File: config.mk
export PLATFORM = ihp-sg13g2
export DESIGN_NAME = sft_deser_rx_flat
export DESIGN_NICKNAME = d
export VERILOG_FILES = /design/src/rtl/sft_deser_rx_pkg.sv /design/src/rtl/sft_deser_rx_if.sv /design/src/rtl/sft_deser_rx_shifter.sv /design/src/rtl/sft_deser_rx.sv /design/src/flat_wrapper.sv
export SDC_FILE = /design/constraint.sdc
export NUM_CORES = 1
export LEC_CHECK = 0
export BUFFER_PORTS_ARGS = -buffer_cell sg13g2_buf_2
export CAP_MARGIN = 40
export CORE_MARGIN = 24
export CORE_UTILIZATION = 52
export CTS_CLUSTER_DIAMETER = 120
export DETAILED_ROUTE_END_ITERATION = 10
export PLACE_DENSITY = 0.79
export REMOVE_ABC_BUFFERS = 1
export SYNTH_ARGS = -nofsm -noshare
export SYNTH_HDL_FRONTEND = slang
export SYNTH_SLANG_ARGS = --single-unit
export TNS_END_PERCENT = 100
File: constraint.sdc
create_clock -name sys_clk -period 1.3 [get_ports sys_clk]
set_clock_uncertainty 0.15 [all_clocks]
set_input_delay 0 -clock sys_clk [delete_from_list [all_inputs] [get_ports sys_clk]]
set_output_delay 0 -clock sys_clk [all_outputs]
set_load 0.02 [all_outputs]
File: src/rtl/sft_deser_rx_pkg.sv
// Shared types and constants for the sft_deser_rx serial frame receiver.
package sft_rx_pkg;

  localparam int unsigned DEF_DATA_W = 9;
  localparam int unsigned DEF_OVS    = 16;

  typedef enum logic [2:0] {
    IDLE    = 3'd0,
    START   = 3'd1,
    DATA    = 3'd2,
    PARITY  = 3'd3,
    STOP    = 3'd4,
    RECOVER = 3'd5
  } rx_state_e;

  // Width of the oversampling tick counter (must hold OVS-1).
  function automatic int unsigned tick_cnt_w(input int unsigned ovs);
    return (ovs <= 2) ? 1 : $clog2(ovs);
  endfunction

endpackage

File: src/rtl/sft_deser_rx_if.sv
// Valid/ready word interface between the receiver (master) and its consumer (slave).
interface sft_deser_rx_if #(
  parameter int unsigned DATA_W = sft_rx_pkg::DEF_DATA_W
);
  logic [DATA_W-1:0] rx_data;
  logic              rx_valid;
  logic              rx_ready;

  modport master (output rx_data, output rx_valid, input rx_ready);
  modport slave  (input rx_data, input rx_valid, output rx_ready);
endinterface

File: src/rtl/sft_deser_rx_shifter.sv
// Receive shift register: clears on frame start, shifts one sampled bit per enable.
module sft_rx_shifter #(
  parameter int unsigned DATA_W = sft_rx_pkg::DEF_DATA_W
) (
  input  logic              sys_clk,
  input  logic              rst_n,
  input  logic              clr,
  input  logic              shift_en,
  input  logic              msb_first,
  input  logic              bit_in,
  output logic [DATA_W-1:0] data
);

  always_ff @(posedge sys_clk or negedge rst_n) begin
    if (!rst_n) begin
      data <= '0;
    end else if (clr) begin
      data <= '0;
    end else if (shift_en) begin
      if (msb_first) data <= {data[DATA_W-2:0], bit_in};
      else           data <= {bit_in, data[DATA_W-1:1]};
    end
  end

endmodule

File: src/rtl/sft_deser_rx.sv
// Oversampling serial frame receiver with valid/ready output holding register.
// Optional even-parity bit enabled by defining SFT_RX_PARITY_EN.
module sft_deser_rx
  import sft_rx_pkg::*;
#(
  parameter int unsigned DATA_W = DEF_DATA_W,
  parameter int unsigned OVS    = DEF_OVS
) (
  input  logic                  sys_clk,
  input  logic                  rst_n,
  input  logic                  baud_tick,
  input  logic                  rx_serial,
  input  logic                  msb_first,
  sft_deser_rx_if.master        rx,
  output logic                  frm_err,
  output logic                  par_err,
  output logic                  ovr_err,
  output logic                  busy
);

  localparam int unsigned CNT_W = tick_cnt_w(OVS);
  localparam int unsigned BIT_W = $clog2(DATA_W + 1);
  localparam logic [CNT_W-1:0] HALF_M1  = CNT_W'(OVS / 2 - 1);
  localparam logic [CNT_W-1:0] FULL_M1  = CNT_W'(OVS - 1);
  localparam logic [BIT_W-1:0] LAST_BIT = BIT_W'(DATA_W - 1);

  rx_state_e         state, state_n;
  logic [CNT_W-1:0]  cnt, cnt_n;
  logic [BIT_W-1:0]  bit_cnt, bit_cnt_n;
  logic              dir_q, dir_n;
  logic              rx_meta, rx_s;
  logic              shift_c, clr_c, commit_c, frm_c;
  logic [DATA_W-1:0] shift_q;
`ifdef SFT_RX_PARITY_EN
  logic              par_acc, par_acc_n, par_bad, par_bad_n, perr_c;
`endif

  // Two-flop synchronizer; idles high so reset never looks like a start bit.
  always_ff @(posedge sys_clk or negedge rst_n) begin
    if (!rst_n) begin
      rx_meta <= 1'b1;
      rx_s    <= 1'b1;
    end else begin
      rx_meta <= rx_serial;
      rx_s    <= rx_meta;
    end
  end

  always_ff @(posedge sys_clk or negedge rst_n) begin
    if (!rst_n) begin
      state   <= IDLE;
      cnt     <= '0;
      bit_cnt <= '0;
      dir_q   <= 1'b0;
`ifdef SFT_RX_PARITY_EN
      par_acc <= 1'b0;
      par_bad <= 1'b0;
`endif
    end else begin
      state   <= state_n;
      cnt     <= cnt_n;
      bit_cnt <= bit_cnt_n;
      dir_q   <= dir_n;
`ifdef SFT_RX_PARITY_EN
      par_acc <= par_acc_n;
      par_bad <= par_bad_n;
`endif
    end
  end

  always_comb begin
    state_n   = state;
    cnt_n     = cnt;
    bit_cnt_n = bit_cnt;
    dir_n     = dir_q;
    shift_c   = 1'b0;
    clr_c     = 1'b0;
    commit_c  = 1'b0;
    frm_c     = 1'b0;
`ifdef SFT_RX_PARITY_EN
    par_acc_n = par_acc;
    par_bad_n = par_bad;
    perr_c    = 1'b0;
`endif
    if (baud_tick) begin
      unique case (state)
        IDLE: begin
          if (!rx_s) begin
            state_n = START;
            cnt_n   = '0;
          end
        end
        START: begin
          if (cnt == HALF_M1) begin
            cnt_n = '0;
            if (!rx_s) begin
              state_n   = DATA;
              dir_n     = msb_first;
              bit_cnt_n = '0;
              clr_c     = 1'b1;
`ifdef SFT_RX_PARITY_EN
              par_acc_n = 1'b0;
              par_bad_n = 1'b0;
`endif
            end else begin
              state_n = IDLE;
            end
          end else begin
            cnt_n = cnt + 1'b1;
          end
        end
        DATA: begin
          if (cnt == FULL_M1) begin
            cnt_n   = '0;
            shift_c = 1'b1;
`ifdef SFT_RX_PARITY_EN
            par_acc_n = par_acc ^ rx_s;
`endif
            if (bit_cnt == LAST_BIT) begin
`ifdef SFT_RX_PARITY_EN
              state_n = PARITY;
`else
              state_n = STOP;
`endif
            end else begin
              bit_cnt_n = bit_cnt + 1'b1;
            end
          end else begin
            cnt_n = cnt + 1'b1;
          end
        end
        PARITY: begin
`ifdef SFT_RX_PARITY_EN
          if (cnt == FULL_M1) begin
            cnt_n     = '0;
            par_bad_n = par_acc ^ rx_s;
            state_n   = STOP;
          end else begin
            cnt_n = cnt + 1'b1;
          end
`else
          state_n = STOP;
`endif
        end
        STOP: begin
          if (cnt == FULL_M1) begin
            cnt_n = '0;
            if (rx_s) begin
              state_n = IDLE;
`ifdef SFT_RX_PARITY_EN
              if (par_bad) perr_c   = 1'b1;
              else         commit_c = 1'b1;
`else
              commit_c = 1'b1;
`endif
            end else begin
              frm_c   = 1'b1;
              state_n = RECOVER;
            end
          end else begin
            cnt_n = cnt + 1'b1;
          end
        end
        RECOVER: begin
          if (rx_s) state_n = IDLE;
        end
        default: state_n = IDLE;
      endcase
    end
  end

  sft_rx_shifter #(.DATA_W(DATA_W)) u_shifter (
    .sys_clk   (sys_clk),
    .rst_n     (rst_n),
    .clr       (clr_c),
    .shift_en  (shift_c),
    .msb_first (dir_q),
    .bit_in    (rx_s),
    .data      (shift_q)
  );

  // Holding register: a commit into a full, unaccepted register is dropped as overrun.
  always_ff @(posedge sys_clk or negedge rst_n) begin
    if (!rst_n) begin
      rx.rx_data  <= '0;
      rx.rx_valid <= 1'b0;
      frm_err     <= 1'b0;
      ovr_err     <= 1'b0;
      busy        <= 1'b0;
    end else begin
      frm_err <= frm_c;
      ovr_err <= 1'b0;
      busy    <= (state_n != IDLE);
      if (commit_c) begin
        if (!rx.rx_valid || rx.rx_ready) begin
          rx.rx_data  <= shift_q;
          rx.rx_valid <= 1'b1;
        end else begin
          ovr_err <= 1'b1;
        end
      end else if (rx.rx_valid && rx.rx_ready) begin
        rx.rx_valid <= 1'b0;
      end
    end
  end

`ifdef SFT_RX_PARITY_EN
  always_ff @(posedge sys_clk or negedge rst_n) begin
    if (!rst_n) par_err <= 1'b0;
    else        par_err <= perr_c;
  end
`else
  assign par_err = 1'b0;
`endif

endmodule

File: src/flat_wrapper.sv
// flat-port wrapper written by rule: the top's interface ports become plain ports
module sft_deser_rx_flat import sft_rx_pkg::*;
#(
  parameter int unsigned DATA_W = DEF_DATA_W,
  parameter int unsigned OVS    = DEF_OVS
)
  (sys_clk, rst_n, baud_tick, rx_serial, msb_first, frm_err, par_err, ovr_err, busy, rx_rx_data, rx_rx_valid, rx_rx_ready);
  sft_deser_rx_if #(.DATA_W(DATA_W)) rx_i ();
  input  logic sys_clk;
  input  logic rst_n;
  input  logic baud_tick;
  input  logic rx_serial;
  input  logic msb_first;
  output logic frm_err;
  output logic par_err;
  output logic ovr_err;
  output logic busy;
  output wire logic [$bits(rx_i.rx_data)-1:0] rx_rx_data;
  output wire logic [$bits(rx_i.rx_valid)-1:0] rx_rx_valid;
  input wire logic [$bits(rx_i.rx_ready)-1:0] rx_rx_ready;
  assign rx_rx_data = rx_i.rx_data;
  assign rx_rx_valid = rx_i.rx_valid;
  assign rx_i.rx_ready = rx_rx_ready;
  sft_deser_rx #(.DATA_W(DATA_W), .OVS(OVS)) u_core (.sys_clk(sys_clk), .rst_n(rst_n), .baud_tick(baud_tick), .rx_serial(rx_serial), .msb_first(msb_first), .rx(rx_i), .frm_err(frm_err), .par_err(par_err), .ovr_err(ovr_err), .busy(busy));
endmodule
=== Word-level counts from Yosys, hierarchy flattened ===
Index checks and enable logic that the tools add are counted.

* Shift operators: 0
* Muxes and demuxes: 40
* $lt $le $gt $ge: 0
* Add/sub/neg operators: 2
* Bitwise operators: 1
* Equal/unequal tests: 14
* Divide/modulo/power cells: 0
* Multipliers: 0
* Reductions and logical operators: 15

{| class="wikitable"
|+ Operator list
! cell !! number
|-
| 9-bit two-way mux || 3
|-
| 3-bit two-way mux || 8
|-
| 4-bit two-way mux || 6
|-
| 1-bit two-way mux || 19
|-
| 3-bit case mux with 6 select lines || 1
|-
| 4-bit case mux with 3 select lines || 1
|-
| 4-bit by 1-bit adder with 4-bit output, second input constant || 2
|-
| 4-bit == test, second input constant || 2
|-
| 2-bit inequality test, second input constant || 4
|-
| 4-bit case mux with 2 select lines || 1
|-
| 3-bit by 2-bit == test with 1-bit output, second input constant || 2
|-
| 3-bit == test, second input constant || 2
|-
| 6-bit AND reduction || 1
|-
| 2-bit nonzero test || 3
|-
| 3-bit nonzero test || 2
|-
| 4-bit by 3-bit == test with 1-bit output, second input constant || 1
|-
| 2-bit by 1-bit inequality test with 1-bit output, second input constant || 2
|-
| 2-bit AND reduction || 2
|-
| 4-bit AND reduction || 1
|-
| 3-bit by 1-bit == test with 1-bit output, second input constant || 1
|-
| 3-bit zero test || 1
|-
| 3-bit AND reduction || 1
|-
| 2-bit two-way mux || 1
|-
| 2-bit OR reduction || 1
|-
| 4 further kinds || 4
|}

* Bits in latches: 0
* Output and inout bits: 14
* Bits in writable memories: 0
* Memory bits (read-only): 0
* Memories kept: 0
* Register bits after elaboration: 36

=== Logic depth before layout (Yosys ltp) ===
Gate-level depths: netlist of the first run.

* Depth after elaboration: 6
* Mapped depth: 6

=== By module ===
From an unflattened synthesis of the first run, not the netlist that was laid out.

* Cells, all modules: 189
* Area, all modules: 3367.4 µm²

{| class="wikitable"
|+ Modules (own cells, without submodules)
! module !! area an instance (µm²) !! times used !! cells an instance
|-
| sft_deser_rx || 2451.1 || 1 || 139
|-
| sft_rx_shifter || 916.3 || 1 || 50
|}

=== Worst setup path after synthesis of the first run ===
OpenSTA, ideal clock, no wires.

* Kind: reg2reg
* Start point: reg u_core.cnt[0]
* End point: reg, netlist name u_core.rx.rx_data[0]
* Clock period less this slack: 1244 ps
* Setup slack: 56 ps
* Arrival: 972 ps
* Path buffers: 1
* Stages on the path, launching flop included: 6
* Cell sequence: dfrbpq_1 nand3_1 nor4_2 and3_1 buf_8 mux2_1

* Word-level cells in the longest chain between the ends: 5

{| class="wikitable"
|+ Ends and longest elaborated chain
! item !! line !! text
|-
| from (decl) || sft_deser_rx.sv:28 || <nowiki>logic [CNT_W-1:0] cnt, cnt_n;</nowiki>
|-
| from (signal assigned) || sft_deser_rx.sv:61 || <nowiki>cnt <= cnt_n;</nowiki>
|-
| 4-bit == test || sft_deser_rx.sv:146 || <nowiki>if (cnt == FULL_M1) begin</nowiki>
|-
| 1-bit two-way mux || sft_deser_rx.sv:146 ||
|-
| 1-bit two-way mux || sft_deser_rx.sv:86 || <nowiki>unique case (state)</nowiki>
|-
| 1-bit two-way mux || sft_deser_rx.sv:85 || <nowiki>if (baud_tick) begin</nowiki>
|-
| 2-bit AND reduction (no source line) || - ||
|}

Every way passes these cells.
A chain may end at the register's enable or synchronous reset.

=== Final worst setup path of the first run ===
* Start point: reg u_core.cnt[2]
* End point: reg u_core.busy

* Word-level cells in the longest chain between the ends: 5
* Elaborated cells on any way between the ends: 8

{| class="wikitable"
|+ Ends and longest elaborated chain
! item !! line !! text
|-
| 4-bit == test / 4-bit by 3-bit == test with 1-bit output (equally long branches) || sft_deser_rx.sv:113, sft_deser_rx.sv:146, sft_deser_rx.sv:94 ||
|-
| 3-bit two-way mux (on tied branches) || sft_deser_rx.sv:146, sft_deser_rx.sv:94, sft_deser_rx.sv:113 ||
|-
| 3-bit case mux with 6 select lines * || sft_deser_rx.sv:86 ||
|-
| 3-bit two-way mux * || sft_deser_rx.sv:85 ||
|-
| 3-bit nonzero test * || sft_deser_rx.sv:193 || <nowiki>busy <= (state_n != IDLE);</nowiki>
|-
| to (signal assigned) || sft_deser_rx.sv:193 ||
|-
| to (decl) || sft_deser_rx.sv:18 || <nowiki>output logic busy</nowiki>
|}

Every way passes the cells marked *; elsewhere a longest branch is shown, timed or not.

==> impl_metrics.py, run 1 <==
metrics = {
    "status": {
        "status": "finished clean",
    },
    "global_route": {
        "grt_antenna_before_repair": 0,
        "grt_use_total_pct": 5.11,
        "grt_max_degree": 9,
        "grt_overflow_total": 0,
        "grt_pass1_wl_microns": 9110,
        "grt_pass1_vias": 1498,
    },
    "drt": {
        "drt_wl_total_microns": 5680,
        "dr_total_vias": 1474,
        "dr.pass1.iters": 4,
        "avgViaCountPerCell": 6.35,
        "post_drt_wl_per_cell_microns": 24.5,
        "drtAntennaViolNets": 0,
        "drt_iter0_drc": 105,
        "drcViolationCount": 0,
    },
    "timing": {
        "slew_headroom_pct": 90.6,
        "worst_pin_slew_ns": 0.237,
        "maxSlewViolCount": 0,
        "setup_viol": 0,
        "fmax_mhz": 794,
        "period_needed_ns": 1.26,
        "period_share_pct": 96.8,
        "timing.setup.tns_ns": 0,
        "whs_ns": 0.0497,
        "fanout_violations": 0,
        "hold_viol": 0,
    },
    "critical_path": {
        "critical_path_class": "flip-flop to flip-flop",
        "cp.arrival_ns": 1.19,
        "timing.critical_path.from_type": "flip-flop",
        "worst_ep_required_time_ns": 1.23,
        "critPathMaxFanout": 4,
        "endpoint_kind": "flip-flop",
    },
    "synth": {
        "syn_area_sq_mm": 0.00321,
        "syn_inst": 180,
        "synthDominantCellAreaShare_pct": 54.9,
        "synthXorXnorAreaFrac_pct": 0.452,
        "yosys_warnings": 1,
        "synth.area.top_cells": "dfrbpq_1 55%, o21ai_1 6.8%, mux2_1 6.2%",
        "ys_ff_latch": 36,
        "synth_area_per_cell_sq_um": 17.8,
        "synth_comb_area_leader": "simple AND/OR/NAND/NOR gates",
        "ys_seq_area_share_pct": 54.9,
        "synth_cell_types": 29,
        "synthSimpleGateAreaFrac_pct": 20.6,
        "synth_ff_type": "dfrbpq_1",
        "synth_compound_area_share_pct": 12.5,
        "synth_mux_area_share_pct": 6.22,
        "yosys.area.top_type": "dfrbpq_1",
    },
    "cts": {
        "cts_tree": "done",
        "clockBufferDepth": 2,
        "clock-sinks": 36,
        "cts-root-buf": "buf_4",
        "clock_latency_ns": 0.22,
        "cts_max_level": 3,
        "cts_made_buffers": 9,
        "path_clk_slew_ns": 0.04,
    },
    "placed_design": {
        "io_buffer_count": 18,
        "placed_area_sq_mm": 0.00347,
        "dp_cells": 212,
        "dpl.hpwl_microns": 4360,
        "gp_congestion": 0.494,
    },
    "final_layout": {
        "drive_above_1_share_pct": 18.5,
        "design_area_sq_mm": 0.00374,
        "stdcell_count": 232,
        "nNetsFinal": 236,
        "fillers": 295,
        "syn_to_final_growth_pct": 16.7,
        "diodes": 0,
        "multi_input_area_sq_mm": 0.00129,
        "ff_latch_area_sq_mm": 0.00177,
    },
    "floorplanning": {
        "coreArea_sq_mm": 0.00591,
        "io_pins": 20,
        "taps": 0,
        "initial_core_util_pct": 54.3,
        "chipWidth_microns": 127,
        "rows": 20,
        "die_area_sq_mm": 0.0160,
        "die_height_microns": 127,
    },
    "run": {
        "drv_cap": 0,
    },
    "power_and_ir_drop": {
        "powerDensity_mw_per_mm2": 761,
        "ir_drop_v": 0.00893,
        "leakagePower_nw": 158,
    },
    "min_path": {
        "worstHoldPathType": "flip-flop to flip-flop",
    },
}
==> state kept, by name, indices dropped and copies added (netlist names), 3 cells and up <==
name                   cells
u_core.u_shifter.data      9
u_core.state               3
u_core.bit_cnt             4
u_core.cnt                 4
u_core.rx.rx_data          9
==> cells by family (layout without fill, tap and decap cells) <==
group / count (synthesis) / after routing
buffers and inverters: 21 / 73
multiplexers: 11 / 11
XOR/XNOR: 1 / 1
flip-flops: 36 / 36
AND/OR/NAND/NOR: 69 / 69
AO/OA/AOI/OAI: 41 / 41
other: 1 / 1
==> worst paths after layout <==
check / slack, ns / cells past startpoint / to / startpoint
setup / recovery: 0.04 / 5 / u_core.busy / u_core.cnt[2]
hold / removal: 0.05 / 0 / u_core.rx_s / u_core.rx_meta
setup reg to reg: 0.04 / 5 / u_core.busy / u_core.cnt[2]
hold reg to reg: 0.05 / 0 / u_core.rx_s / u_core.rx_meta
max in group asynchronous: 0.40 / 4 / u_core.rx.rx_data[6] / rst_n
min in group asynchronous: 0.23 / 2 / u_core.cnt[3] / rst_n
==> layout by cell type, fill, tap and decap left out <==
master and instances:
dfrbpq_1 34, buf_2 28, o21ai_1 24, buf_1 17
nand3_1 15, inv_1 13, mux2_1 11, nand2_1 10
a21oi_1 9, buf_4 9, nor2_1 8, nor2b_1 8
nand4_1 6, dlygate4sd3_1 5, nand2b_1 3, nand3b_1 3
a221oi_1 3, a22oi_1 3, and2_1 2, and3_1 2
or2_1 2, a21o_1 2, nor3_1 2, or4_1 2
dfrbpq_2 2, nor4_2 1, nor3_2 1, and4_2 1
nor4_1 1, or3_1 1, and4_1 1, xor2_1 1
tielo 1, buf_8 1
==> through the flow <==
step,total power [mW],utilization [%],setup slack (ns)
2_1_floorplan,2.10,-,-0.229
3_3_place_gp,2.26,58.7,0.0204
3_5_place_dp,2.30,58.7,-0.0194
4_1_cts,2.82,62.8,0.00296
5_1_grt,2.98,63.3,-0.0219
6_report,2.85,63.3,0.0410
==> report_power, final <==
part | switching, mW | internal, mW | total, mW
Combinational | 0.324 | 0.226 | 0.550
Sequential | 0.0845 | 1.70 | 1.78
Clock | 0.254 | 0.262 | 0.517
==> routing by layer <==
metal	wire, microns	vias to the layer above	GRT usage, %
Metal1	-	773	-
Metal2	2970	646	12.9
Metal3	2400	55	7.97
Metal4	302	0	0.147
Metal5	0	-	0
==> critical path: stages, from the launching register on <==
cell	delay (ns)
dfrbpq_1	0.19
buf_2	0.09
and4_2	0.18
nand3_1	0.12
a221oi_1	0.23
nand4_1	0.16
==> synth_stat cells, drive strengths merged (3+ instances only) <==
| library cell | instances |
|---|---|
| buf | 12 |
| nand3 | 15 |
| nor2 | 8 |
| nand2 | 10 |
| nand3b | 3 |
| o21ai | 24 |
| inv | 9 |
| nor3 | 3 |
| nand2b | 3 |
| dfrbpq | 36 |
| a221oi | 3 |
| nand4 | 6 |
| a21oi | 9 |
| a22oi | 3 |
| mux2 | 11 |
| nor2b | 8 |
==> cell type report <==
| cell class | instances | area share [%] |
|---|---|---|
| Timing Repair Buffer | 51 | 12.9 |
| Inverter | 9 | 1.31 |
| Multi-Input combinational cell | 122 | 34.4 |
| Clock inverter | 4 | 0.581 |
| Tie cell | 1 | 0.194 |
| Sequential cell | 36 | 47.2 |
| Clock buffer | 9 | 3.49 |
==> repair_timing <==
| action | CTS | global route |
|---|---|---|
| setup buffers | 0 | 2 |
| hold endpoints to repair | 15 | 0 |
| resized for setup | 3 | 7 |
| setup endpoints to repair | 9 | 15 |
| pin swaps | 3 | 5 |
| hold buffers | 5 | 0 |
Note: power is estimated with default switching activity, not from simulation.
==> run 2: changes to the inputs <==
- CORE_UTILIZATION: 52 -> 28
- PLACE_DENSITY: 0.79 -> 0.48
==> run 2 against run 1 <==
Global-route usage fell by 1.7 points. Non-clock buffer count rose by 8. Cell count rose by 3.4%. Register-to-register slack improved by 0.06 ns. Largest cell class unchanged.
==> impl_metrics.py, run 2 (same netlist as run 1, synthesis figures left out) <==
metrics = {
    "timing": {
        "period_share_pct": 92.4,
        "slew_headroom_pct": 90.6,
        "maxSlewViolCount": 0,
        "rsz0062_at_grt": "false",
        "fmax_mhz": 833,
        "timing.setup.tns_ns": 0,
        "whs_ns": 0.0522,
        "setup_viol": 0,
        "worst_pin_slew_ns": 0.235,
        "fanout_violations": 0,
        "hold_viol": 0,
        "period_needed_ns": 1.20,
    },
    "drt": {
        "dr.pass1.iters": 4,
        "drtAntennaViolNets": 0,
        "drt_wl_total_microns": 5640,
        "post_drt_wl_per_cell_microns": 23.5,
        "dr_wl_metal3_microns": 2750,
        "wl_metal4_microns": 37,
        "metal2_length_microns": 2850,
        "drcViolationCount": 0,
        "dr_total_vias": 1441,
        "drt_iter0_drc": 49,
        "avgViaCountPerCell": 6.00,
    },
    "floorplanning": {
        "io_pins": 20,
        "die_area_sq_mm": 0.0240,
        "coreArea_sq_mm": 0.0109,
        "chipWidth_microns": 155,
        "initial_core_util_pct": 29.4,
        "rows": 27,
        "die_height_microns": 155,
        "taps": 0,
    },
    "global_route": {
        "use_metal4_pct": 0,
        "grt_max_degree": 9,
        "grt_overflow_total": 0,
        "grt_use_total_pct": 3.45,
        "grt_antenna_before_repair": 0,
        "use_metal2_pct": 7.87,
        "grt_pass1_wl_microns": 9120,
        "metal3_usage_pct": 6.11,
        "grt_pass1_vias": 1484,
        "globalRoute.busiestLayer": "Metal2",
    },
    "critical_path": {
        "critical_path_class": "flip-flop to flip-flop",
        "worst_ep_required_time_ns": 1.26,
        "endpoint_kind": "flip-flop",
        "reg2reg_slack_ns": 0.1,
        "timing.critical_path.from_type": "flip-flop",
        "critPathMaxFanout": 7,
        "cp.arrival_ns": 1.16,
    },
    "final_layout": {
        "drive_above_1_share_pct": 16.7,
        "fillers": 714,
        "final_cell_mix": "35 x dfrbpq_1, 26 x buf_1, 24 x o21ai_1, 23 x buf_2, 15 x nand3_1",
        "syn_to_final_growth_pct": 18.8,
        "top_regs": "u_core.rx.rx_data (9), u_core.u_shifter.data (9)",
        "diodes": 0,
        "layout_commonest_cell": "dfrbpq_1",
        "nNetsFinal": 244,
    },
    "power_and_ir_drop": {
        "p_sw_mw": 0.638,
        "seqPwrFrac_pct": 63.0,
        "internal_power_mw": 2.19,
        "switching_share_pct": 22.6,
        "power_frac_clock_pct": 18.4,
        "ir_drop_v": 0.00484,
        "combPwrFrac_pct": 18.5,
        "powerDensity_mw_per_mm2": 741,
        "leakagePower_nw": 459,
    },
    "min_path": {
        "worstHoldPathType": "flip-flop to flip-flop",
    },
    "cts": {
        "cts-root-buf": "buf_4",
        "path_clk_slew_ns": 0.04,
        "cts_made_buffers": 9,
        "clockBufferDepth": 2,
        "cts_tree": "done",
        "cts_max_level": 3,
        "clock_latency_ns": 0.22,
        "clock-sinks": 36,
    },
    "run": {
        "drv_cap": 0,
    },
    "status": {
        "status": "finished clean",
    },
    "placed_design": {
        "dpl.hpwl_microns": 4340,
        "gp_congestion": 0.486,
        "io_buffer_count": 18,
    },
}
run 2: cell types whose count changed in the layout (fill, tap and decap cells not counted), sizes merged:
cell and change:
buf +8
run 2: worst max-delay path, cell delays in order, from the launching register on:
cell	delay (ns)
dfrbpq_1	0.27
buf_1	0.16
or4_1	0.12
nand4_1	0.10
buf_4	0.11
o21ai_1	0.11
o21ai_1	0.07
run 2: repair_timing:
item | CTS | global route
hold buffers | 5 | 0
endpoints found under the hold margin | 9 | 0
setup buffers | 0 | 2
resized for setup | 0 | 2
endpoints found under the setup margin | 0 | 15
run 2: path summary, 6_finish.rpt:
path	endpoint	cells past startpoint	startpoint
worst max-delay path	u_core.cnt[3]	6	u_core.state[0]
worst min-delay path	u_core.rx_s	0	u_core.rx_meta
worst max register to register	u_core.cnt[3]	6	u_core.state[0]
worst min register to register	u_core.rx_s	0	u_core.rx_meta
max in group asynchronous	u_core.rx.rx_data[1]	4	rst_n
min in group asynchronous	u_core.cnt[3]	2	rst_n
run 2: metrics by stage:
stage	power, mW	util, %	cells	setup WS, ns	area [sq um]
CTS	2.83	34.6	238	0.0289	3780
detailed placement	2.29	32.5	220	0.0442	3550
global route	3.00	34.9	240	0.00178	3810
finish	2.83	34.9	240	0.0992	3810
global placement	2.30	32.5	220	0.0273	3550
floorplan	2.10	-	168	-0.229	3100
run 2: layout make-up:
class / instances / area (sq um) / area share, %
Tie cell: 1 / 7.26 / 0.190
Inverter: 9 / 49.0 / 1.28
Multi-Input combinational cell: 122 / 1280 / 33.5
Clock buffer: 9 / 131 / 3.43
Timing Repair Buffer: 59 / 561 / 14.7
Sequential cell: 36 / 1770 / 46.3
Clock inverter: 4 / 21.8 / 0.571
run 2: power by group through the flow:
stage                     Sequential (mW)  Combinational [mW]  Clock (mW)
final                                1.78               0.524       0.521
after global placement               1.80               0.496           0
after CTS                            1.78               0.507       0.539
after detailed placement             1.80               0.494           0
after floorplan                      1.84               0.259           0
after global routing                 1.80               0.601       0.602
run 2: per-layer routing:
metal | part of all wire, % | up-vias
Metal1 | - | 785
Metal2 | 51 | 646
Metal3 | 49 | 10
Metal4 | 0.66 | 0
Metal5 | 0 | -
==> run 3: changes to the inputs <==
- CAP_MARGIN: 40 -> not set
- CORE_MARGIN: 24 -> 20
==> run 3 against run 2 <==
Sequential power about the same. Clock power up 3%. Count of clock-buffer cells in the layout stayed put. Sequential share of layout area increased by 0.28 points. Register-to-register slack got worse by 0.03 ns. Non-clock buffer count decreased by 2. Critical path depth is the same. Cell area fell by 0.71%. Fmax decreased by 2.3%. Utilization shrank 0.093 points. Power rose by 0.39%.
==> impl_metrics.py, run 3 (same netlist as run 1, synthesis figures left out) <==
metrics = {
    "drt": {
        "drt_wl_total_microns": 5620,
        "drcViolationCount": 0,
        "dr.pass1.iters": 4,
        "dr_total_vias": 1416,
        "drt_iter0_drc": 42,
        "post_drt_wl_per_cell_microns": 23.6,
        "drtAntennaViolNets": 0,
        "avgViaCountPerCell": 5.95,
    },
    "final_layout": {
        "stdcell_count": 238,
        "layout_commonest_cell": "dfrbpq_1",
        "drive_above_1_share_pct": 16.4,
        "nNetsFinal": 242,
        "design_area_sq_mm": 0.00379,
        "diodes": 0,
        "fin_util_pct": 34.8,
        "final_cell_mix": "36 x dfrbpq_1, 25 x buf_2, 25 x buf_1, 24 x o21ai_1, 15 x nand3_1",
        "syn_to_final_growth_pct": 18.0,
        "fillers": 725,
        "top_regs": "u_core.rx.rx_data (9), u_core.u_shifter.data (9)",
        "multi_input_area_sq_mm": 0.00129,
        "ff_latch_area_sq_mm": 0.00176,
    },
    "floorplanning": {
        "die_area_sq_mm": 0.0216,
        "rows": 27,
        "io_pins": 20,
        "taps": 0,
        "chipWidth_microns": 147,
        "die_height_microns": 147,
        "initial_core_util_pct": 29.5,
        "coreArea_sq_mm": 0.0109,
    },
    "placed_design": {
        "dp_cells": 220,
        "dp_slack_ns": 0.0666,
        "dpl.hpwl_microns": 4170,
        "io_buffer_count": 18,
        "placed_area_sq_mm": 0.00354,
        "gp_congestion": 0.475,
    },
    "min_path": {
        "worstHoldPathType": "flip-flop to flip-flop",
    },
    "critical_path": {
        "crit_chain": "nand3_1, buf_1, or4_1, buf_1, nand3_1, o21ai_1",
        "cpLargestDelayFamily": "simple AND/OR/NAND/NOR gates",
        "worst_ep_required_time_ns": 1.26,
        "endpoint_kind": "flip-flop",
        "critPathMaxFanout": 6,
        "cpPeakStageDelay_ns": 0.29,
        "cp.arrival_ns": 1.18,
        "timing.critical_path.from_type": "flip-flop",
        "crit_buf_inv": 2,
        "critical_path_class": "flip-flop to flip-flop",
        "cp_slowest_cell": "or4_1",
    },
    "timing": {
        "slew_headroom_pct": 90.8,
        "worst_pin_slew_ns": 0.232,
        "maxSlewViolCount": 0,
        "fmax_mhz": 814,
        "hold_viol": 0,
        "period_needed_ns": 1.23,
        "whs_ns": 0.0515,
        "period_share_pct": 94.5,
        "setup_ws_ns": 0.0710,
        "fanout_violations": 0,
        "setup_viol": 0,
    },
    "global_route": {
        "grt_use_total_pct": 3.74,
        "grt_overflow_total": 0,
        "grt_max_degree": 9,
        "grt_pass1_vias": 1445,
        "grt_antenna_before_repair": 0,
        "grt_pass1_wl_microns": 8820,
    },
    "cts": {
        "cts-root-buf": "buf_4",
        "cts_max_level": 3,
        "cts_setup_buffers": 0,
        "clock_latency_ns": 0.23,
        "path_clk_slew_ns": 0.05,
        "clockBufferDepth": 2,
        "cts_tree": "done",
        "clock-sinks": 36,
        "cts_made_buffers": 9,
    },
    "power_and_ir_drop": {
        "power_frac_clock_pct": 19.0,
        "ir_drop_v": 0.00422,
        "combPwrFrac_pct": 18.2,
        "p_sw_mw": 0.656,
        "internal_power_mw": 2.18,
        "leakagePower_nw": 455,
        "switching_share_pct": 23.1,
        "seqPwrFrac_pct": 62.8,
        "powerDensity_mw_per_mm2": 749,
    },
    "run": {
        "drv_cap": 0,
    },
    "status": {
        "status": "finished clean",
    },
}
run 3: cell types whose count changed in the layout (fill, tap and decap cells not counted), sizes merged:
cell  previous run  this run
buf             63        61
run 3: layout make-up:
| cell class | count | share of cell area, % |
|---|---|---|
| sequential | 36 | 46.6 |
| multi-input combinational | 122 | 34.0 |
| timing repair buffer | 57 | 13.9 |
| clock buffer | 9 | 3.45 |
| inverter | 9 | 1.29 |
| clock inverter | 4 | 0.575 |
| tie | 1 | 0.192 |
run 3: what timing repair did:
item	in CTS	in global routing
hold buffers	5	0
gates resized for setup	0	2
hold endpoints to repair	9	0
endpoints found under the setup margin	0	1
run 3: worst paths after layout:
kind                                start                       end  slack [ns]  cells past startpoint
max in group asynchronous           rst_n      u_core.rx.rx_data[7]        0.47                      3
hold / removal             u_core.rx_meta               u_core.rx_s        0.05                      0
hold reg to reg            u_core.rx_meta               u_core.rx_s        0.05                      0
min in group asynchronous           rst_n             u_core.cnt[2]        0.34                      3
setup / recovery            u_core.cnt[2]  u_core.u_shifter.data[3]        0.07                      6
setup reg to reg            u_core.cnt[2]  u_core.u_shifter.data[3]        0.07                      6
run 3: routing by layer:
layer | track usage [%] | vias up | wire (microns)
Metal1 | - | 789 | -
Metal2 | 8.86 | 619 | 2910
Metal5 | 0 | - | 0
Metal4 | 0 | 0 | 15
Metal3 | 6.38 | 8 | 2690
run 3: metrics by stage:
step | TNS, ns | total power, mW
finish | 0 | 2.84
global route | -0.0198 | 2.97
CTS | 0 | 2.85
detailed placement | 0 | 2.30
global placement | 0 | 2.31
floorplan | -2.45 | 2.10
run 3: power groups by stage:
stage	Clock (mW)	Sequential (mW)	Combinational, mW
floorplan	0	1.84	0.259
global placement	0	1.80	0.509
detailed placement	0	1.80	0.501
CTS	0.562	1.78	0.513
global route	0.605	1.80	0.572
finish	0.539	1.78	0.515
